This design was run with modified .lib files in place of the original ASAP7 PDK's. Gate delays, capacitances and power were changed (see the excerpt below), so these are not the results of the original ASAP7. The PDK's .lef, .gds and wire RC files are unchanged.

$ cat src/rtl/packet_admit_ctrl_pkg.sv
// Shared definitions for the packet admission path.
//   state_t      : packet-level state of the admission controller
//   PKT_*        : default payload width and matching EOP bit position in wdata
//   sat_inc()    : saturating increment for counters up to 64 bits wide
package packet_pkg;

    typedef enum logic [1:0] {
        IDLE = 2'd0,
        PASS = 2'd1,
        DROP = 2'd2
    } state_t;

    localparam int unsigned PKT_DATA_WIDTH = 31;
    // EOP sits directly above the payload in the FIFO word.
    localparam int unsigned PKT_EOP_BIT    = PKT_DATA_WIDTH;

    // Increment v, clamping at the all-ones value of a w-bit counter.
    function automatic logic [63:0] sat_inc(input logic [63:0] v, input int unsigned w);
        logic [63:0] lim;
        lim = (w >= 64) ? {64{1'b1}} : ((64'd1 << w) - 64'd1);
        return (v >= lim) ? lim : v + 64'd1;
    endfunction

endpackage

$ cat src/rtl/packet_admit_ctrl_if.sv
// Ingress word stream plus FIFO write-side signals of the admission stage.
//   in_valid/in_sop/in_eop/in_data : word stream, no backpressure
//   afull/wrcnt                    : FIFO prog_full and write-side count
//   wen/wdata                      : FIFO write, wdata = {eop, data}
// slave is the controller side, master the producer/FIFO model side.
interface packet_admit_ctrl_if
    import packet_pkg::*;
#(
    parameter int unsigned DATA_WIDTH          = PKT_DATA_WIDTH,
    parameter int unsigned WR_DATA_COUNT_WIDTH = 5
);
    logic                           in_valid;
    logic                           in_sop;
    logic                           in_eop;
    logic [DATA_WIDTH-1:0]          in_data;
    logic                           afull;
    logic [WR_DATA_COUNT_WIDTH-1:0] wrcnt;
    logic                           wen;
    logic [DATA_WIDTH:0]            wdata;

    modport master (
        output in_valid, in_sop, in_eop, in_data, afull, wrcnt,
        input  wen, wdata
    );

    modport slave (
        input  in_valid, in_sop, in_eop, in_data, afull, wrcnt,
        output wen, wdata
    );
endinterface

$ cat src/rtl/packet_admit_ctrl_sat_counter.sv
// Saturating event counter, synchronous active-high reset.
//   clk, rst : clock / reset
//   i_inc    : count one event this cycle
//   o_cnt    : current count, sticks at all-ones
module sat_counter
    import packet_pkg::*;
#(
    parameter int unsigned CNT_WIDTH = 32
) (
    input  logic                 clk,
    input  logic                 rst,
    input  logic                 i_inc,
    output logic [CNT_WIDTH-1:0] o_cnt
);
    logic [CNT_WIDTH-1:0] r_cnt;

    always_ff @(posedge clk) begin
        if (rst)
            r_cnt <= '0;
        else if (i_inc)
            r_cnt <= CNT_WIDTH'(sat_inc(64'(r_cnt), CNT_WIDTH));
    end

    assign o_cnt = r_cnt;
endmodule

$ cat src/rtl/packet_admit_ctrl.sv
// Packet admission stage in front of the packet FIFO (write-clock domain).
// Decides per packet at SOP whether it fits, truncates over-long packets,
// closes packets that lose their EOP, and only ever writes packets that end
// with EOP=1 into the FIFO.
//   clk, rst          : write clock, synchronous active-high reset
//   bus (slave)       : input word stream, FIFO afull/wrcnt, FIFO wen/wdata
//   o_pass_cnt        : packets admitted
//   o_drop_cnt        : packets rejected at SOP
//   o_trunc_cnt       : packets cut at MAX_PKT_WORDS
//   o_malformed_cnt   : SOP while a packet is open, plus orphan words
//   o_busy            : a packet is open or a word is still held
module packet_admit_ctrl
    import packet_pkg::*;
#(
    parameter int unsigned DATA_WIDTH          = PKT_DATA_WIDTH,
    parameter int unsigned FIFO_WRITE_DEPTH    = 32,
    parameter int unsigned WR_DATA_COUNT_WIDTH = 5,
    parameter int unsigned MAX_PKT_WORDS       = 16,
    parameter int unsigned MARGIN              = 2,
    parameter int unsigned CNT_WIDTH           = 32
) (
    input  logic                 clk,
    input  logic                 rst,
    packet_admit_ctrl_if.slave   bus,
    output logic [CNT_WIDTH-1:0] o_pass_cnt,
    output logic [CNT_WIDTH-1:0] o_drop_cnt,
    output logic [CNT_WIDTH-1:0] o_trunc_cnt,
    output logic [CNT_WIDTH-1:0] o_malformed_cnt,
    output logic                 o_busy
);
    localparam int unsigned HR_W    = WR_DATA_COUNT_WIDTH + 2;
    localparam int unsigned WC_W    = $clog2(MAX_PKT_WORDS + 1);
    localparam int unsigned EOP_BIT = DATA_WIDTH;

    state_t                r_state, w_state_nxt;
    logic                  r_hold_vld;
    logic                  r_hold_eop;
    logic [DATA_WIDTH-1:0] r_hold_data;
    logic [WC_W-1:0]       r_word_cnt;
    logic                  r_wen;
    logic [DATA_WIDTH:0]   r_wdata;

    logic [HR_W-1:0]       w_headroom;
    logic [WC_W-1:0]       w_word_cnt_nxt;
    logic                  w_sop, w_admit, w_cont, w_accept, w_close, w_trunc;
    logic                  w_wr, w_wr_eop, w_orphan;

    // Widened so that the subtraction can never wrap for any wrcnt value.
    assign w_headroom = HR_W'(FIFO_WRITE_DEPTH) - HR_W'(bus.wrcnt);
    assign w_sop      = bus.in_valid & bus.in_sop;
    assign w_admit    = w_sop & ~bus.afull & (w_headroom >= HR_W'(MAX_PKT_WORDS + MARGIN));
    assign w_cont     = bus.in_valid & ~bus.in_sop & (r_state == PASS);
    assign w_accept   = w_admit | w_cont;
    // A new SOP arriving while a packet is open ends the open packet.
    assign w_close    = w_sop & (r_state == PASS);
    assign w_orphan   = bus.in_valid & ~bus.in_sop & (r_state == IDLE);

    assign w_word_cnt_nxt = w_admit ? WC_W'(1) : r_word_cnt + WC_W'(1);
    assign w_trunc        = w_accept & ~bus.in_eop & (w_word_cnt_nxt == WC_W'(MAX_PKT_WORDS));

    // The held word only leaves once we know whether it is the last one:
    // either it already carries EOP, a successor arrived, or the packet was
    // cut short by a new SOP (which forces EOP on it).
    assign w_wr     = r_hold_vld & (r_hold_eop | w_accept | w_close);
    assign w_wr_eop = r_hold_eop | w_close;

    always_comb begin
        w_state_nxt = r_state;
        if (w_sop) begin
            if (bus.in_eop)
                w_state_nxt = IDLE;
            else if (!w_admit || w_trunc)
                w_state_nxt = DROP;
            else
                w_state_nxt = PASS;
        end else if (bus.in_valid && r_state != IDLE) begin
            if (bus.in_eop)
                w_state_nxt = IDLE;
            else if (w_trunc)
                w_state_nxt = DROP;
        end
    end

    always_ff @(posedge clk) begin
        if (rst) begin
            r_state     <= IDLE;
            r_hold_vld  <= 1'b0;
            r_hold_eop  <= 1'b0;
            r_hold_data <= '0;
            r_word_cnt  <= '0;
            r_wen       <= 1'b0;
            r_wdata     <= '0;
        end else begin
            r_state <= w_state_nxt;
            r_wen   <= w_wr;
            if (w_wr) begin
                r_wdata[EOP_BIT]     <= w_wr_eop;
                r_wdata[EOP_BIT-1:0] <= r_hold_data;
            end
            if (w_accept) begin
                r_hold_vld  <= 1'b1;
                r_hold_data <= bus.in_data;
                r_hold_eop  <= bus.in_eop | w_trunc;
                r_word_cnt  <= w_word_cnt_nxt;
            end else if (w_wr) begin
                r_hold_vld  <= 1'b0;
            end
        end
    end

    assign bus.wen   = r_wen;
    assign bus.wdata = r_wdata;
    assign o_busy    = (r_state != IDLE) | r_hold_vld;

    sat_counter #(.CNT_WIDTH(CNT_WIDTH)) u_pass_cnt (
        .clk(clk), .rst(rst), .i_inc(w_admit), .o_cnt(o_pass_cnt));
    sat_counter #(.CNT_WIDTH(CNT_WIDTH)) u_drop_cnt (
        .clk(clk), .rst(rst), .i_inc(w_sop & ~w_admit), .o_cnt(o_drop_cnt));
    sat_counter #(.CNT_WIDTH(CNT_WIDTH)) u_trunc_cnt (
        .clk(clk), .rst(rst), .i_inc(w_trunc), .o_cnt(o_trunc_cnt));
    sat_counter #(.CNT_WIDTH(CNT_WIDTH)) u_malformed_cnt (
        .clk(clk), .rst(rst), .i_inc(w_close | w_orphan), .o_cnt(o_malformed_cnt));

endmodule

$ cat src/flat_wrapper.sv
// flat-port wrapper written by rule: the top's interface ports become plain ports
module packet_admit_ctrl_flat import packet_pkg::*;
#(
    parameter int unsigned DATA_WIDTH          = PKT_DATA_WIDTH,
    parameter int unsigned FIFO_WRITE_DEPTH    = 32,
    parameter int unsigned WR_DATA_COUNT_WIDTH = 5,
    parameter int unsigned MAX_PKT_WORDS       = 16,
    parameter int unsigned MARGIN              = 2,
    parameter int unsigned CNT_WIDTH           = 32
)
  (clk, rst, o_pass_cnt, o_drop_cnt, o_trunc_cnt, o_malformed_cnt, o_busy, bus_in_valid, bus_in_sop, bus_in_eop, bus_in_data, bus_afull, bus_wrcnt, bus_wen, bus_wdata);
  packet_admit_ctrl_if #(.DATA_WIDTH(DATA_WIDTH), .WR_DATA_COUNT_WIDTH(WR_DATA_COUNT_WIDTH)) bus_i ();
  input  logic clk;
  input  logic rst;
  output logic [CNT_WIDTH-1:0] o_pass_cnt;
  output logic [CNT_WIDTH-1:0] o_drop_cnt;
  output logic [CNT_WIDTH-1:0] o_trunc_cnt;
  output logic [CNT_WIDTH-1:0] o_malformed_cnt;
  output logic o_busy;
  input wire logic [$bits(bus_i.in_valid)-1:0] bus_in_valid;
  input wire logic [$bits(bus_i.in_sop)-1:0] bus_in_sop;
  input wire logic [$bits(bus_i.in_eop)-1:0] bus_in_eop;
  input wire logic [$bits(bus_i.in_data)-1:0] bus_in_data;
  input wire logic [$bits(bus_i.afull)-1:0] bus_afull;
  input wire logic [$bits(bus_i.wrcnt)-1:0] bus_wrcnt;
  output wire logic [$bits(bus_i.wen)-1:0] bus_wen;
  output wire logic [$bits(bus_i.wdata)-1:0] bus_wdata;
  assign bus_i.in_valid = bus_in_valid;
  assign bus_i.in_sop = bus_in_sop;
  assign bus_i.in_eop = bus_in_eop;
  assign bus_i.in_data = bus_in_data;
  assign bus_i.afull = bus_afull;
  assign bus_i.wrcnt = bus_wrcnt;
  assign bus_wen = bus_i.wen;
  assign bus_wdata = bus_i.wdata;
  packet_admit_ctrl #(.DATA_WIDTH(DATA_WIDTH), .FIFO_WRITE_DEPTH(FIFO_WRITE_DEPTH), .WR_DATA_COUNT_WIDTH(WR_DATA_COUNT_WIDTH), .MAX_PKT_WORDS(MAX_PKT_WORDS), .MARGIN(MARGIN), .CNT_WIDTH(CNT_WIDTH)) u_core (.clk(clk), .rst(rst), .bus(bus_i), .o_pass_cnt(o_pass_cnt), .o_drop_cnt(o_drop_cnt), .o_trunc_cnt(o_trunc_cnt), .o_malformed_cnt(o_malformed_cnt), .o_busy(o_busy));
endmodule
$ cat config.mk
export PLATFORM = asap7
export DESIGN_NAME = packet_admit_ctrl_flat
export DESIGN_NICKNAME = d
export VERILOG_FILES = /design/src/rtl/packet_admit_ctrl_pkg.sv /design/src/rtl/packet_admit_ctrl_if.sv /design/src/rtl/packet_admit_ctrl_sat_counter.sv /design/src/rtl/packet_admit_ctrl.sv /design/src/flat_wrapper.sv
export SDC_FILE = /design/constraint.sdc
export NUM_CORES = 1
export LEC_CHECK = 0
export BC_NLDM_LIB_FILES = /design/modified/asap7sc7p5t_AO_RVT_FF_nldm_211120.lib /design/modified/asap7sc7p5t_INVBUF_RVT_FF_nldm_220122.lib /design/modified/asap7sc7p5t_OA_RVT_FF_nldm_211120.lib /design/modified/asap7sc7p5t_SIMPLE_RVT_FF_nldm_211120.lib /design/modified/asap7sc7p5t_SEQ_RVT_FF_nldm_220123.lib
export CORE_MARGIN = 2
export CORE_UTILIZATION = 35
export CORNER = BC
export DETAILED_ROUTE_END_ITERATION = 10
export DONT_BUFFER_PORTS = 1
export PLACE_DENSITY = 0.64
export REMOVE_ABC_BUFFERS = 1
export SLEW_MARGIN = 20
export SYNTH_ARGS = -nofsm -noshare
export SYNTH_HDL_FRONTEND = slang
export SYNTH_SLANG_ARGS = --single-unit
$ cat constraint.sdc
# times in ps, capacitances in fF
create_clock -name clk -period 210 [get_ports clk]
set_input_delay 21 -clock clk [delete_from_list [all_inputs] [get_ports clk]]
set_output_delay 21 -clock clk [all_outputs]
set_load 5 [all_outputs]
$ cat asap7_excerpts/config.mk
# Some lines of asap7/config.mk
# The design's config.mk overrides what is set with ?=.
export DONT_USE_CELLS          = *x1p*_ASAP7* *xp*_ASAP7*
export DONT_USE_CELLS          += SDF* ICG*
export IO_PLACER_H             ?= M4
export IO_PLACER_V             ?= M5
export PLACE_DENSITY ?= 0.60
export MIN_ROUTING_LAYER       ?= M2
export MIN_CLK_ROUTING_LAYER   ?= M4
export MAX_ROUTING_LAYER       ?= M7
$ cat asap7_excerpts/tech.lef
# Some lines of asap7/lef/asap7_tech_1x_201209.lef
LAYER M1
  TYPE ROUTING ;
  DIRECTION VERTICAL ;
  PITCH 0.036 ;
  WIDTH 0.018 ;
END M1
LAYER M2
  TYPE ROUTING ;
  DIRECTION HORIZONTAL ;
  WIDTH 0.018 ;
  PITCH 0.045 0.036 ;
END M2
LAYER M3
  TYPE ROUTING ;
  DIRECTION VERTICAL ;
  PITCH 0.036 ;
  WIDTH 0.018 ;
END M3
LAYER M4
  TYPE ROUTING ;
  DIRECTION HORIZONTAL ;
  PITCH 0.048 ;
  WIDTH 0.024 ;
END M4
LAYER M5
  TYPE ROUTING ;
  DIRECTION VERTICAL ;
  PITCH 0.048 ;
  WIDTH 0.024 ;
END M5
LAYER M6
  TYPE ROUTING ;
  DIRECTION HORIZONTAL ;
  PITCH 0.064 ;
  WIDTH 0.032 ;
END M6
LAYER M7
  TYPE ROUTING ;
  DIRECTION VERTICAL ;
  PITCH 0.064 ;
  WIDTH 0.032 ;
  TYPE ROUTING ;
  DIRECTION VERTICAL ;
END M7
# Some lines of asap7/lef/asap7sc7p5t_28_R_1x_220121a.lef
SITE asap7sc7p5t
  CLASS CORE ;
  SIZE 0.054 BY 0.270 ;
END asap7sc7p5t
$ cat asap7_excerpts/setRC.tcl
# Some lines of asap7/setRC.tcl
# Resistance in kohm and capacitance in fF, per um of wire. Final timing uses extracted values instead.
set_layer_rc -layer M2 -resistance 4.62311E-02 -capacitance 1.84542E-01
set_layer_rc -layer M3 -resistance 3.63251E-02 -capacitance 1.53955E-01
set_layer_rc -layer M4 -resistance 2.03083E-02 -capacitance 1.89434E-01
set_layer_rc -layer M5 -resistance 1.93005E-02 -capacitance 1.71593E-01
set_layer_rc -layer M6 -resistance 1.18619E-02 -capacitance 1.76146E-01
set_layer_rc -layer M7 -resistance 1.25311E-02 -capacitance 1.47030E-01
set_wire_rc -signal -resistance 3.23151E-02 -capacitance 1.73323E-01
set_wire_rc -clock -resistance 5.13971E-02 -capacitance 1.44549E-01
$ cat asap7_excerpts/modified/cells.lib
/* modified .lib (not the original values) */
/* An excerpt, not the whole library; the values are the modified ones that the flow read. Cells:
   for some kinds of gate, the type with the most total area after synthesis of run 1. It also
   covers part of the worst setup path after synthesis of run 1. Delay tables are given for some
   arcs of that path, cut to the rows and columns near its slews and loads. Further tables are
   examples, with their first few index points only. Units and nominal conditions, the same in each
   file, are given once. Other cells, attributes and tables are omitted. */
/* /design/modified/asap7sc7p5t_AO_RVT_FF_nldm_211120.lib (modified) */
library (asap7sc7p5t_AO_RVT_FF_nldm_211120) {
  delay_model : table_lookup;
  capacitive_load_unit (1,ff);
  leakage_power_unit : "1pW";
  time_unit : "1ps";
  voltage_unit : "1V";
  nom_voltage : 0.77;
  lu_table_template (delay_template_7x7_x1) {
    variable_1 : input_net_transition;
    variable_2 : total_output_net_capacitance;
  }
  cell (AOI21x1_ASAP7_75t_R) {
    area : 0.11664;
    leakage_power () {
      value : 45.2439;
    }
    pin (Y) {
      direction : output;
      function : "(!A1 * !B) + (!A2 * !B)";
      max_capacitance : 23.04;
      timing () {
        related_pin : "A1";
        timing_sense : negative_unate;
        timing_type : combinational;
        cell_rise (delay_template_7x7_x1) {
          index_1 ("5, 10, 20");
          index_2 ("0.36, 0.72");
          values ( \
            "3.81961, 4.4828", \
            "4.42134, 5.1586", \
            "5.24461, 6.09354" \
          );
        }
      }
    }
    pin (A1) {
      direction : input;
      capacitance : 0.905047;
      rise_capacitance : 0.892994;
      fall_capacitance : 0.905047;
    }
    pin (A2) {
      direction : input;
      capacitance : 0.795532;
      rise_capacitance : 0.794853;
      fall_capacitance : 0.795532;
    }
    pin (B) {
      direction : input;
      capacitance : 0.906383;
      rise_capacitance : 0.906383;
      fall_capacitance : 0.904565;
    }
  }
}
/* /design/modified/asap7sc7p5t_INVBUF_RVT_FF_nldm_220122.lib (modified) */
library (asap7sc7p5t_INVBUF_RVT_FF_nldm_211120) {
  lu_table_template (delay_template_7x7_x1) {
    variable_1 : input_net_transition;
    variable_2 : total_output_net_capacitance;
  }
  cell (BUFx12f_ASAP7_75t_R) {
    area : 0.26244;
    pin (Y) {
      direction : output;
      function : "A";
      max_capacitance : 368.64;
      timing () {
        related_pin : "A";
        timing_sense : positive_unate;
        timing_type : combinational;
        cell_rise (delay_template_7x7_x1) {
          index_1 ("10, 20");
          index_2 ("5.76, 11.52");
          values ( \
            "13.9546, 15.9027", \
            "16.5672, 18.5378" \
          );
        }
      }
    }
    pin (A) {
      direction : input;
      capacitance : 2.10742;
      rise_capacitance : 2.10742;
      fall_capacitance : 2.1035;
    }
  }
  cell (BUFx2_ASAP7_75t_R) {
    area : 0.0729;
    leakage_power () {
      value : 53.9267;
    }
    pin (Y) {
      direction : output;
      function : "A";
      max_capacitance : 92.16;
    }
    pin (A) {
      direction : input;
      capacitance : 0.467404;
      rise_capacitance : 0.467404;
      fall_capacitance : 0.467132;
    }
  }
  cell (BUFx6f_ASAP7_75t_R) {
    area : 0.1458;
    pin (Y) {
      direction : output;
      function : "A";
      max_capacitance : 184.32;
      timing () {
        related_pin : "A";
        timing_sense : positive_unate;
        timing_type : combinational;
        cell_rise (delay_template_7x7_x1) {
          index_1 ("10, 20, 40");
          index_2 ("5.76, 11.52, 23.04");
          values ( \
            "15.1676, 18.2252, 23.8878", \
            "17.8501, 20.9209, 26.6179", \
            "21.5473, 24.6951, 30.39" \
          );
        }
      }
    }
    pin (A) {
      direction : input;
      capacitance : 1.07986;
      rise_capacitance : 1.07986;
      fall_capacitance : 1.07699;
    }
  }
  cell (INVx1_ASAP7_75t_R) {
    area : 0.04374;
    leakage_power () {
      value : 17.2866;
    }
    pin (Y) {
      direction : output;
      function : "!A";
      max_capacitance : 46.08;
      timing () {
        related_pin : "A";
        timing_sense : negative_unate;
        timing_type : combinational;
        cell_rise (delay_template_7x7_x1) {
          index_1 ("20, 40, 80");
          index_2 ("1.44, 2.88, 5.76");
          values ( \
            "10.168, 14.1454, 20.8366", \
            "13.5399, 18.8678, 26.9356", \
            "18.2954, 25.3977, 36.2589" \
          );
        }
      }
    }
    pin (A) {
      direction : input;
      capacitance : 0.615344;
      rise_capacitance : 0.61531;
      fall_capacitance : 0.615344;
    }
  }
}
/* /design/modified/asap7sc7p5t_OA_RVT_FF_nldm_211120.lib (modified) */
library (asap7sc7p5t_OA_RVT_FF_nldm_211120) {
  lu_table_template (delay_template_7x7_x1) {
    variable_1 : input_net_transition;
    variable_2 : total_output_net_capacitance;
  }
  power_lut_template (power_template_7x7_x1) {
    variable_1 : input_transition_time;
    variable_2 : total_output_net_capacitance;
  }
  cell (OA211x2_ASAP7_75t_R) {
    area : 0.11664;
    leakage_power () {
      value : 61.5272;
    }
    pin (Y) {
      direction : output;
      function : "(A1 * B * C) + (A2 * B * C)";
      max_capacitance : 92.16;
      timing () {
        related_pin : "A1";
        timing_sense : positive_unate;
        timing_type : combinational;
        cell_rise (delay_template_7x7_x1) {
          index_1 ("5, 10");
          index_2 ("1.44, 2.88, 5.76");
          values ( \
            "19.5526, 22.4659, 27.2777", \
            "20.9865, 23.8032, 28.638" \
          );
        }
      }
      internal_power () {
        related_pin : "C";
        when : "(!A1 * A2 * B)";
        rise_power (power_template_7x7_x1) {
          index_1 ("5, 10");
          index_2 ("1.44, 2.88");
          values ( \
            "0.186241, 0.191109", \
            "0.184514, 0.189217" \
          );
        }
      }
    }
    pin (A1) {
      direction : input;
      capacitance : 0.514108;
      rise_capacitance : 0.509807;
      fall_capacitance : 0.514108;
    }
    pin (A2) {
      direction : input;
      capacitance : 0.541898;
      rise_capacitance : 0.541564;
      fall_capacitance : 0.541898;
    }
    pin (B) {
      direction : input;
      capacitance : 0.415166;
      rise_capacitance : 0.415166;
      fall_capacitance : 0.408776;
    }
    pin (C) {
      direction : input;
      capacitance : 0.424898;
      rise_capacitance : 0.424898;
      fall_capacitance : 0.417185;
    }
  }
}
/* /design/modified/asap7sc7p5t_SIMPLE_RVT_FF_nldm_211120.lib (modified) */
library (asap7sc7p5t_SIMPLE_RVT_FF_nldm_250407) {
  lu_table_template (delay_template_7x7) {
    variable_1 : input_net_transition;
    variable_2 : total_output_net_capacitance;
  }
  power_lut_template (power_template_7x7) {
    variable_1 : input_transition_time;
    variable_2 : total_output_net_capacitance;
  }
  cell (AND3x1_ASAP7_75t_R) {
    area : 0.08748;
    cell_leakage_power : 41.9135;
    leakage_power () {
      value : 41.9135;
    }
    pin (Y) {
      direction : output;
      function : "(A * B * C)";
      max_capacitance : 46.08;
      timing () {
        related_pin : "B";
        timing_sense : positive_unate;
        timing_type : combinational;
        cell_rise (delay_template_7x7) {
          index_1 ("20, 40");
          index_2 ("0.72, 1.44");
          values ( \
            "22.712, 25.7412", \
            "25.8442, 28.9552" \
          );
        }
      }
    }
    pin (A) {
      direction : input;
      capacitance : 0.574923;
      rise_capacitance : 0.574131;
      fall_capacitance : 0.574923;
    }
    pin (B) {
      direction : input;
      capacitance : 0.538953;
      rise_capacitance : 0.538953;
      fall_capacitance : 0.529123;
    }
    pin (C) {
      direction : input;
      capacitance : 0.567967;
      rise_capacitance : 0.567967;
      fall_capacitance : 0.557461;
    }
  }
  cell (AND5x2_ASAP7_75t_R) {
    area : 0.2916;
    pin (Y) {
      direction : output;
      function : "(A * B * C * D * E)";
      max_capacitance : 368.64;
      timing () {
        related_pin : "D";
        timing_sense : positive_unate;
        timing_type : combinational;
        cell_rise (delay_template_7x7) {
          index_1 ("10, 20, 40");
          index_2 ("5.76, 11.52, 23.04");
          values ( \
            "42.5958, 53.1183, 71.8909", \
            "44.4418, 54.9676, 73.7424", \
            "47.2411, 57.8341, 76.5916" \
          );
        }
      }
    }
    pin (A) {
      direction : input;
      capacitance : 0.956234;
      rise_capacitance : 0.953286;
      fall_capacitance : 0.956234;
    }
    pin (B) {
      direction : input;
      capacitance : 0.913968;
      rise_capacitance : 0.913968;
      fall_capacitance : 0.886679;
    }
    pin (C) {
      direction : input;
      capacitance : 0.941943;
      rise_capacitance : 0.941943;
      fall_capacitance : 0.914417;
    }
    pin (D) {
      direction : input;
      capacitance : 0.912639;
      rise_capacitance : 0.912639;
      fall_capacitance : 0.88198;
    }
    pin (E) {
      direction : input;
      capacitance : 0.902326;
      rise_capacitance : 0.902326;
      fall_capacitance : 0.871633;
    }
  }
  cell (NAND2x1_ASAP7_75t_R) {
    area : 0.08748;
    cell_leakage_power : 59.1485;
    leakage_power () {
      value : 59.1485;
    }
    pin (Y) {
      direction : output;
      function : "(!A) + (!B)";
      max_capacitance : 46.08;
      timing () {
        related_pin : "A";
        timing_sense : negative_unate;
        timing_type : combinational;
        cell_rise (delay_template_7x7) {
          index_1 ("5, 10");
          index_2 ("0.72, 1.44, 2.88");
          values ( \
            "6.9019, 8.68391, 12.1479", \
            "8.36064, 10.1533, 13.6409" \
          );
        }
      }
    }
    pin (A) {
      direction : input;
      capacitance : 0.873974;
      rise_capacitance : 0.873974;
      fall_capacitance : 0.846701;
    }
    pin (B) {
      direction : input;
      capacitance : 0.875246;
      rise_capacitance : 0.873941;
      fall_capacitance : 0.875246;
    }
  }
  cell (NOR2x1_ASAP7_75t_R) {
    area : 0.08748;
    cell_leakage_power : 20.6428;
    leakage_power () {
      value : 20.6428;
    }
    pin (Y) {
      direction : output;
      function : "(!A * !B)";
      max_capacitance : 46.08;
      timing () {
        related_pin : "A";
        timing_sense : negative_unate;
        timing_type : combinational;
        cell_rise (delay_template_7x7) {
          index_1 ("5, 10");
          index_2 ("0.72, 1.44, 2.88");
          values ( \
            "5.90341, 7.54702, 10.7617", \
            "6.96379, 8.65986, 11.8906" \
          );
        }
      }
    }
    pin (A) {
      direction : input;
      capacitance : 0.958707;
      rise_capacitance : 0.92642;
      fall_capacitance : 0.958707;
    }
    pin (B) {
      direction : input;
      capacitance : 0.971687;
      rise_capacitance : 0.971687;
      fall_capacitance : 0.969962;
    }
  }
  cell (OR3x1_ASAP7_75t_R) {
    area : 0.08748;
    cell_leakage_power : 34.9472;
    leakage_power () {
      value : 34.9472;
    }
    pin (Y) {
      direction : output;
      function : "(A) + (B) + (C)";
      max_capacitance : 46.08;
    }
    pin (A) {
      direction : input;
      capacitance : 0.62101;
      rise_capacitance : 0.62101;
      fall_capacitance : 0.619844;
    }
    pin (B) {
      direction : input;
      capacitance : 0.582528;
      rise_capacitance : 0.571387;
      fall_capacitance : 0.582528;
    }
    pin (C) {
      direction : input;
      capacitance : 0.613955;
      rise_capacitance : 0.601505;
      fall_capacitance : 0.613955;
    }
  }
  cell (OR4x2_ASAP7_75t_R) {
    area : 0.11664;
    pin (Y) {
      direction : output;
      function : "(A) + (B) + (C) + (D)";
      max_capacitance : 92.16;
      timing () {
        related_pin : "A";
        timing_sense : positive_unate;
        timing_type : combinational;
        cell_rise (delay_template_7x7) {
          index_1 ("5, 10");
          index_2 ("1.44, 2.88");
          values ( \
            "9.77264, 11.6478", \
            "11.0837, 12.9583" \
          );
        }
      }
    }
    pin (A) {
      direction : input;
      capacitance : 0.624105;
      rise_capacitance : 0.624105;
      fall_capacitance : 0.623015;
    }
    pin (B) {
      direction : input;
      capacitance : 0.583271;
      rise_capacitance : 0.572159;
      fall_capacitance : 0.583271;
    }
    pin (C) {
      direction : input;
      capacitance : 0.581099;
      rise_capacitance : 0.569513;
      fall_capacitance : 0.581099;
    }
    pin (D) {
      direction : input;
      capacitance : 0.598229;
      rise_capacitance : 0.585212;
      fall_capacitance : 0.598229;
    }
  }
  cell (XNOR2x2_ASAP7_75t_R) {
    area : 0.16038;
    cell_leakage_power : 80.2698;
    leakage_power () {
      value : 80.2698;
    }
    pin (Y) {
      direction : output;
      function : "(A * B) + (!A * !B)";
      max_capacitance : 92.16;
      timing () {
        related_pin : "A";
        timing_sense : non_unate;
        timing_type : combinational;
        cell_rise (delay_template_7x7) {
          index_1 ("5, 10, 20");
          index_2 ("1.44, 2.88");
          values ( \
            "16.1735, 17.9421", \
            "17.0747, 18.8475", \
            "18.6521, 20.4226" \
          );
        }
      }
      internal_power () {
        related_pin : "B";
        rise_power (power_template_7x7) {
          index_1 ("5, 10, 20");
          index_2 ("1.44, 2.88, 5.76");
          values ( \
            "1.66564, 1.69192, 1.71423", \
            "1.64973, 1.67444, 1.69811", \
            "1.64008, 1.66529, 1.68918" \
          );
        }
      }
    }
    pin (A) {
      direction : input;
      capacitance : 0.876614;
      rise_capacitance : 0.871422;
      fall_capacitance : 0.876614;
    }
    pin (B) {
      direction : input;
      capacitance : 0.821615;
      rise_capacitance : 0.821615;
      fall_capacitance : 0.743756;
    }
  }
}
/* /design/modified/asap7sc7p5t_SEQ_RVT_FF_nldm_220123.lib (modified) */
library (asap7sc7p5t_SEQ_RVT_FF_nldm_220123) {
  lu_table_template (delay_template_7x7) {
    variable_1 : input_net_transition;
    variable_2 : total_output_net_capacitance;
  }
  power_lut_template (passive_power_template_7x1) {
    variable_1 : input_transition_time;
  }
  cell (DFFHQNx1_ASAP7_75t_R) {
    area : 0.2916;
    leakage_power () {
      value : 63.2932;
    }
    pin (QN) {
      direction : output;
      function : "IQN";
      max_capacitance : 46.08;
      timing () {
        related_pin : "CLK";
        timing_sense : non_unate;
        timing_type : rising_edge;
        cell_fall (delay_template_7x7) {
          index_1 ("5, 10, 20");
          index_2 ("2.88, 5.76");
          values ( \
            "49.0473, 59.5021", \
            "50.8521, 61.3057", \
            "54.0498, 64.5068" \
          );
        }
      }
    }
    pin (CLK) {
      direction : input;
      capacitance : 0.50635;
      rise_capacitance : 0.501926;
      fall_capacitance : 0.50635;
      internal_power () {
        when : "(!D * !QN)";
        fall_power (passive_power_template_7x1) {
          index_1 ("5, 10");
          values ( \
            "0.883225, 0.876096" \
          );
        }
      }
    }
    pin (D) {
      direction : input;
      capacitance : 0.602709;
      rise_capacitance : 0.602709;
      fall_capacitance : 0.600678;
    }
    ff (IQN,IQNN) {
      clocked_on : "CLK";
      next_state : "!D";
    }
  }
}
# results with the modified .lib
; ---- Cells and area after synthesis of run 1, for the excerpt's cell types
[synth_cell_usage]
columns = lib_cell, count, total_area_um2
row1 = DFFHQNx1, 201, 58.612
row2 = OA211x2, 89, 10.381
row3 = XNOR2x2, 59, 9.462
row4 = OR3x1, 96, 8.398
row5 = INVx1, 181, 7.917
row6 = NAND2x1, 81, 7.086
row7 = BUFx2, 73, 5.322
row8 = AOI21x1, 27, 3.149
row9 = NOR2x1, 34, 2.974
row10 = AND3x1, 18, 1.575
row11 = AND5x2, 1, 0.292
row12 = BUFx6f, 2, 0.292
row13 = BUFx12f, 1, 0.262
row14 = OR4x2, 1, 0.117
row15 = other types (24), 327, 35.342
row16 = total, 1191, 151.180

; ---- Cell delays on the worst setup path before layout of run 1
; No wires, ideal clock.
[synth_path_start]
path_type = reg2reg
launch_clock_arrival_ps = 0.0
[synth_arcs]
columns = lib_cell, arc, edge_in_out, input_slew_ps, fanout, load_fF, cell_delay_ps, t_out_ps
row1 = DFFHQNx1, CLK->QN, rise->fall, 0.0, 6, 3.75, 50.4, 50.4
row2 = INVx1, A->Y, fall->rise, 34.0, 4, 2.88, 17.4, 67.8
row3 = AND4x2, B->Y, rise->rise, 22.0, 4, 3.44, 37.9, 105.8
row4 = AND5x2, D->Y, rise->rise, 21.7, 9, 4.67, 42.7, 148.5
row5 = AND3x1, B->Y, rise->rise, 25.0, 1, 1.08, 25.0, 173.5
row6 = BUFx6f, A->Y, rise->rise, 13.4, 10, 7.68, 17.1, 190.6
row7 = BUFx12f, A->Y, rise->rise, 11.7, 10, 5.08, 14.2, 204.7
row8 = OR4x2, A->Y, rise->rise, 7.1, 1, 0.60, 9.2, 214.0
[synth_capture]
arrival_ps = 214.0
required_ps = 192.5
setup_slack_ps = -21.4

# results with the modified .lib
==> run metrics, run 1 <==
global-route wire length before repair ~6.0 mm; row cnt 76; DR iter-0 viols roughly 260; NumNets Final roughly 1500; routability cong. 0.554; wire length on M3 about 1.8 mm; f_max around 4.9 GHz; clock-pin slew on the worst setup and hold paths roughly 12 ps; Top Layer Used M5; Final HPWL DP 2.76 mm; area of the die just over 600 µm²; GRT Total Usage 0.0743; vias after detailed routing ~12000; sequential area share after synthesis 0.388; Via density between 7 and 8; dpl cells 1396; Mapped Area ~150 µm²; WHS Path Cells 2; Worst path slowest cell DFFHQNx1; Core Util, Final 0.429; Chip Width about 25 µm; CTS tree done; Worst Path Required about 280 ps; startpoint class of the critical path flip-flop; max cap viols 0; htree depth 1; count leader, synth DFFHQNx1; final worst path period share 0.972; synthesis-to-finish area growth 20.5%; DIE HEIGHT roughly 25 µm; fin cells about 1600; top post-synthesis cells by count DFFHQNx1, INVx1, OR3x1; largest cells by area after synthesis DFFHQNx1, OA211x2, XNOR2x2; data arrival time of the critical path 276 ps; worst hold margin -5.65 ps; DRT Pass-1 Iters 4; clock skew 5.06 ps; worst r2r path cells 6; Synth top area share 0.388; Congestion Overflow GR 0; Initial Util 0.356; placeable core area approximately 420 µm²; Routed Antenna Nets 0; M4 wire length approximately 450 µm; PD cells approximately 17000 nW/µm²; CP endpoint kind flip-flop; top_reg_cell synth DFFHQNx1; Worst-Skew Late Latency 76 ps; clock buffer depth 3; Critical Setup Path Class flip-flop to flip-flop; DRC viols 0; Max VDD drop just under 6 mV; IO Port Bufs 0; clock root buffer BUFx4; Async SR Flop Fraction 0; Mapped Cells between 1000 and 1500; CTS Buf Count 30; share of cells above drive strength 1 0.426; io pins 204; Routed WL between 3 and 4 mm; violated checks hold timing; Final Setup Violations 0; FF+latch count, synth 201; count of cell types in the netlist 38; Worst slew margin 0.150; CP max FO 15; post-synthesis area per instance ~0.13 µm²; vias in the first global route approximately 11000; outcome finished, violations left; largest net degree at the start of global routing just under 60; Clock Sinks around 200; min-delay worst type primary input to flip-flop; Final min period 204 ps; Wirelength per Cell about 2.4 µm; cell taking the most area after synthesis DFFHQNx1; RSZ-0062 raised after global routing true; CP peak stage delay 45 ps; Hold Fails Final Rpt 1; Lkg Pwr around 70 nW; Max Slew Vio Count 0; Tightest Pin Transition roughly 270 ps; worst-path cell chain BUFx3, OR4x1, OR5x2, BUFx6f, OA211x2, OR3x2; Synthesis Warnings 1; number of diodes 0; routed length on M2 1.49 mm
## cell type report
type / count / area [µm²]
inverter: 182 / 8.00
clock inverter: 2 / 0.175
tap: 152 / 4.43
timing repair buffer: 318 / 26.3
multi-input combinational: 721 / 77.8
clock buffer: 44 / 6.84
fill: 1996 / 242
sequential: 201 / 58.6
## state kept, by name, summed over array words and instances (netlist names), 2 cells and up
name	count
u_core.u_malformed_cnt.o_cnt	32
u_core.bus.wdata	32
u_core.r_hold_data	31
u_core.r_state	2
u_core.u_drop_cnt.o_cnt	32
u_core.r_word_cnt	5
u_core.u_pass_cnt.o_cnt	32
u_core.u_trunc_cnt.o_cnt	32
## repair_timing
item | 4_1_cts | 5_1_grt
gates resized for setup | 1 | 6
hold buffers | 177 | 0
setup buffers | 1 | 0
setup endpoints to repair | 1 | 18
endpoints found under the hold margin | 137 | 0
## worst max-delay path, delay by kind of cell, from the launching register on
kind / cells / cell delay [ps]
buffers and inverters: 2 / 42
AOI/OAI and AO/OA: 1 / 25
and+or+nand+nor: 3 / 83
DFF: 1 / 45
## report_power, final
part / switching, mW / internal (mW) / total, mW
Clock: 0.530 / 0.586 / 1.12
Combinational: 0.105 / 0.0878 / 0.193
Sequential: 0.0129 / 1.79 / 1.80
## layout by cell type, fill, tap and decap left out, types with 2 or more instances in the layout
| cell | n |
|---|---|
| BUFx4f | 2 |
| XNOR2x2 | 59 |
| OA21x2 | 46 |
| BUFx3 | 123 |
| DFFHQNx1 | 200 |
| NOR2x1 | 34 |
| AO21x1 | 24 |
| AND5x1 | 9 |
| BUFx2 | 177 |
| BUFx8 | 28 |
| AND2x2 | 10 |
| NAND3x1 | 3 |
| AOI211x1 | 10 |
| BUFx6f | 22 |
| OR3x2 | 2 |
| NAND2x1 | 81 |
| AND3x1 | 18 |
| OR5x1 | 34 |
| AND4x1 | 9 |
| OR3x1 | 96 |
| INVx2 | 3 |
| AOI21x1 | 27 |
| OR4x1 | 74 |
| BUFx4 | 9 |
| AO32x1 | 2 |
| INVx1 | 179 |
| AO21x2 | 7 |
| OA211x2 | 89 |
| OR2x2 | 37 |
| NOR3x1 | 13 |
| OAI21x1 | 27 |
## worst paths after layout
kind                                                       start  slack, ps                          endpoint
worst max-delay path                           u_core.r_state[0]          6      u_core.u_trunc_cnt.o_cnt[29]
worst min-delay path                                         rst         -6      u_core.u_trunc_cnt.o_cnt[24]
worst max register to register                 u_core.r_state[0]          6      u_core.u_trunc_cnt.o_cnt[29]
worst min register to register  u_core.u_malformed_cnt.o_cnt[31]         40  u_core.u_malformed_cnt.o_cnt[31]
## routing by layer
layer	up-vias	GRT usage
M1	4623	-
M2	6426	0.161
M3	713	0.146
M4	143	0.0343
M5	0	0.0210
M6	0	0
M7	-	0
## through the flow
stage	setup TNS [ps]	setup WS (ps)	hold WS (ps)	power, mW	cell area (µm²)
floorplan	-14961	-135	12.7	1.95	144
global placement	0	4.33	18.8	1.98	162
detailed placement	0	2.30	18.4	1.98	162
CTS	0	2.54	0.553	3.13	182
global route	-1.34	-1.34	1.17	3.19	182
finish	0	5.86	-5.65	3.11	182
## kinds of logic after synthesis
family	count (synthesis)	share of synthesized area
buf+inv	269	0.0982
flops	201	0.388
compound gates	236	0.178
simple gates	425	0.272
xor+xnor	60	0.0637
No activity file was read; power rests on OpenSTA's default activity.
==> inputs of run 2 (changes only) <==
--- a/config.mk
+++ b/config.mk
@@ -13,6 +13,7 @@
 export DONT_BUFFER_PORTS = 1
 export PLACE_DENSITY = 0.64
 export REMOVE_ABC_BUFFERS = 1
+export SKIP_LAST_GASP = 1
 export SLEW_MARGIN = 20
 export SYNTH_ARGS = -nofsm -noshare
 export SYNTH_HDL_FRONTEND = slang
==> constraint.sdc (replaced) <==
# times in ps, capacitances in fF
create_clock -name clk -period 180 [get_ports clk]
set_input_delay 18 -clock clk [delete_from_list [all_inputs] [get_ports clk]]
set_output_delay 18 -clock clk [all_outputs]
set_load 5 [all_outputs]
# results with the modified .lib
==> run 2 against run 1 <==
Net effect: the run ends with hold timing, setup timing unresolved; setup slack worse by 28 ps; global-route usage is 0.75 points higher; sequential share of layout area shrank 4.6 points; largest power group unchanged; total power is 21% higher; register-to-register slack got worse by 28 ps; cell area is 17% higher; utilization up 7.1 points; clock-buffer cell count rose by 2; clock power rose by 22%.
==> run metrics, run 2 (synthesized netlist as in run 1, its figures left out) <==
outcome finished, violations left; violated checks hold timing, setup timing; CTS tree done; Tightest Pin Transition 258 ps (-14.2 ps); synthesis-to-finish area growth 40.5%; largest net degree at the start of global routing 59 (unchanged); vias in the first global route 12300 (+12%); vias after detailed routing 13100 (+10%); Int Pwr 2.95 mW (+20%); startpoint class of the critical path flip-flop; area of the die 614 µm² (unchanged); data arrival time of the critical path 266 ps (-10 ps); GRT Total Usage 0.0818 (+0.00748); io pins 204 (unchanged); Tot Pwr 3.75 mW (+21%); Max VDD drop 7.69 mV (+31%); final setup TNS -1555 ps (-1555 ps); wire length on M3 2.19 mm (+19%); Max Slew Vio Count 0 (unchanged); Final min period 202 ps (-2.13 ps); sequential power share 0.559 (-0.020); final worst path period share 1.12 (+0.150); P_sw 0.805 mW (+24%); CTS Buf Count 29 (-3.3%); Wirelength per Cell 2.38 µm (-2.2%); placeable core area 424 µm² (unchanged); global-route wire length before repair 6.59 mm (+9.8%); Hold Fails Final Rpt 2 (+1); DRC viols 0 (unchanged); M4 wire length 517 µm (+15%); Final Setup Violations 146 (+146); Chip Width 24.8 µm (unchanged); Routed WL 4.44 mm (+13%); clock power share 0.366 (+0.007); Worst Path Required 244 ps (-38 ps); clock skew 5.35 ps (+0.286 ps); NumNets Final 1733 (+16%); Final HPWL DP 2.96 mm (+7.5%); clock root buffer BUFx4; worst hold margin -3.73 ps (+1.92 ps); RSZ-0062 raised after global routing true; IO Port Bufs 0 (unchanged); Sw Share 0.215 (+0.00592); Via density 7.05 (-4.1%); Clock Sinks 201 (unchanged); Lkg Pwr 98.6 nW (+41%); Setup WS post-layout -22.0 ps (-27.9 ps); Worst slew margin 0.195 (+0.0445); Placed Area 175 µm² (+8.1%); htree depth 1 (unchanged); clock buffer depth 3 (unchanged); Finished Cell Area 212 µm² (+17%); DR iter-0 viols 264 (+1.9%); Congestion Overflow GR 0 (unchanged); row cnt 76 (unchanged); Core Util, Final 0.500 (+0.0710); number of diodes 0 (unchanged); max cap viols 0 (unchanged); clock-pin slew on the worst setup and hold paths 12 ps (about the same); most frequent cells in the layout BUFx3, DFFHQNx1, BUFx2; PD cells 17700 nW/µm² (+3.6%); DRT Pass-1 Iters 4 (unchanged); leading cell type in the layout, fill and taps excluded BUFx3; share of cells above drive strength 1 0.598 (+0.172); CP max FO 7 (-8); DIE HEIGHT 24.8 µm (unchanged); Worst-Skew Late Latency 77 ps (about the same); Initial Util 0.356 (unchanged); Critical Setup Path Class flip-flop to flip-flop; CP endpoint kind flip-flop; routed length on M2 1.57 mm (+5.3%); f_max 4.95 GHz (+1.1%); Routed Antenna Nets 0 (unchanged); Comb pwr share 0.075 (+0.013); routability cong. 0.562 (+1.3%); min-delay worst type primary input to flip-flop
## run 2: power by group through the flow
stage	logic (mW)	registers [mW]	clock network (mW)
3_3_place_gp	0.166	2.16	0
2_1_floorplan	0.117	2.16	0
4_1_cts	0.256	2.10	1.39
6_report	0.281	2.10	1.37
5_1_grt	0.294	2.10	1.46
3_5_place_dp	0.168	2.16	0
## run 2: final cells by class
type | count | area [µm²]
fillers | 1956 | 212
flip-flops and latches | 201 | 58.6
well taps | 152 | 4.43
clock inverters | 7 | 0.510
clock buffers | 46 | 7.20
multi-input cells | 723 | 81.2
repair buffers | 554 | 50.3
inverters | 182 | 10.1
## run 2: worst paths after layout
path	from	end	slack, ps	cells past startpoint
worst max-delay path	u_core.r_state[1]	u_core.u_trunc_cnt.o_cnt[14]	-22	7
worst min-delay path	rst	u_core.bus.wdata[31]	-4	2
worst max register to register	u_core.r_state[1]	u_core.u_trunc_cnt.o_cnt[14]	-22	7
worst min register to register	u_core.u_malformed_cnt.o_cnt[31]	u_core.u_malformed_cnt.o_cnt[31]	41	1
## run 2: metal layers
layer  share of wire  up-vias  GRT usage
M1                 -     5109          -
M2              0.35     7070      0.172
M3              0.49      802      0.172
M4              0.12      164     0.0318
M5             0.037        0     0.0201
M6                 0        0          0
M7                 0        -          0
## run 2: stage by stage
| step | worst slack (ps) | instances |
|---|---|---|
| 2_1_floorplan | -162 | 1104 |
| 3_3_place_gp | -23.8 | 1532 |
| 3_5_place_dp | -24.5 | 1532 |
| 4_1_cts | -17.8 | 1818 |
| 5_1_grt | -26.5 | 1865 |
| 6_report | -22.0 | 1865 |
## run 2: what timing repair did
action                                  CTS  global route
gates cloned                             12             5
setup buffers                            34            42
endpoints found under the hold margin   130            51
pin swaps                                96            74
endpoints found under the setup margin  235           256
hold buffers                            188             2
resized for setup                       155            98
## run 2: critical path, cell delays in order (launching register included)
cell and delay (ps):
DFFHQNx1 45, BUFx3 17, INVx2 5, OR4x1 21
OR5x2 38, BUFx6f 21, OR5x1 28, NAND3x1 12
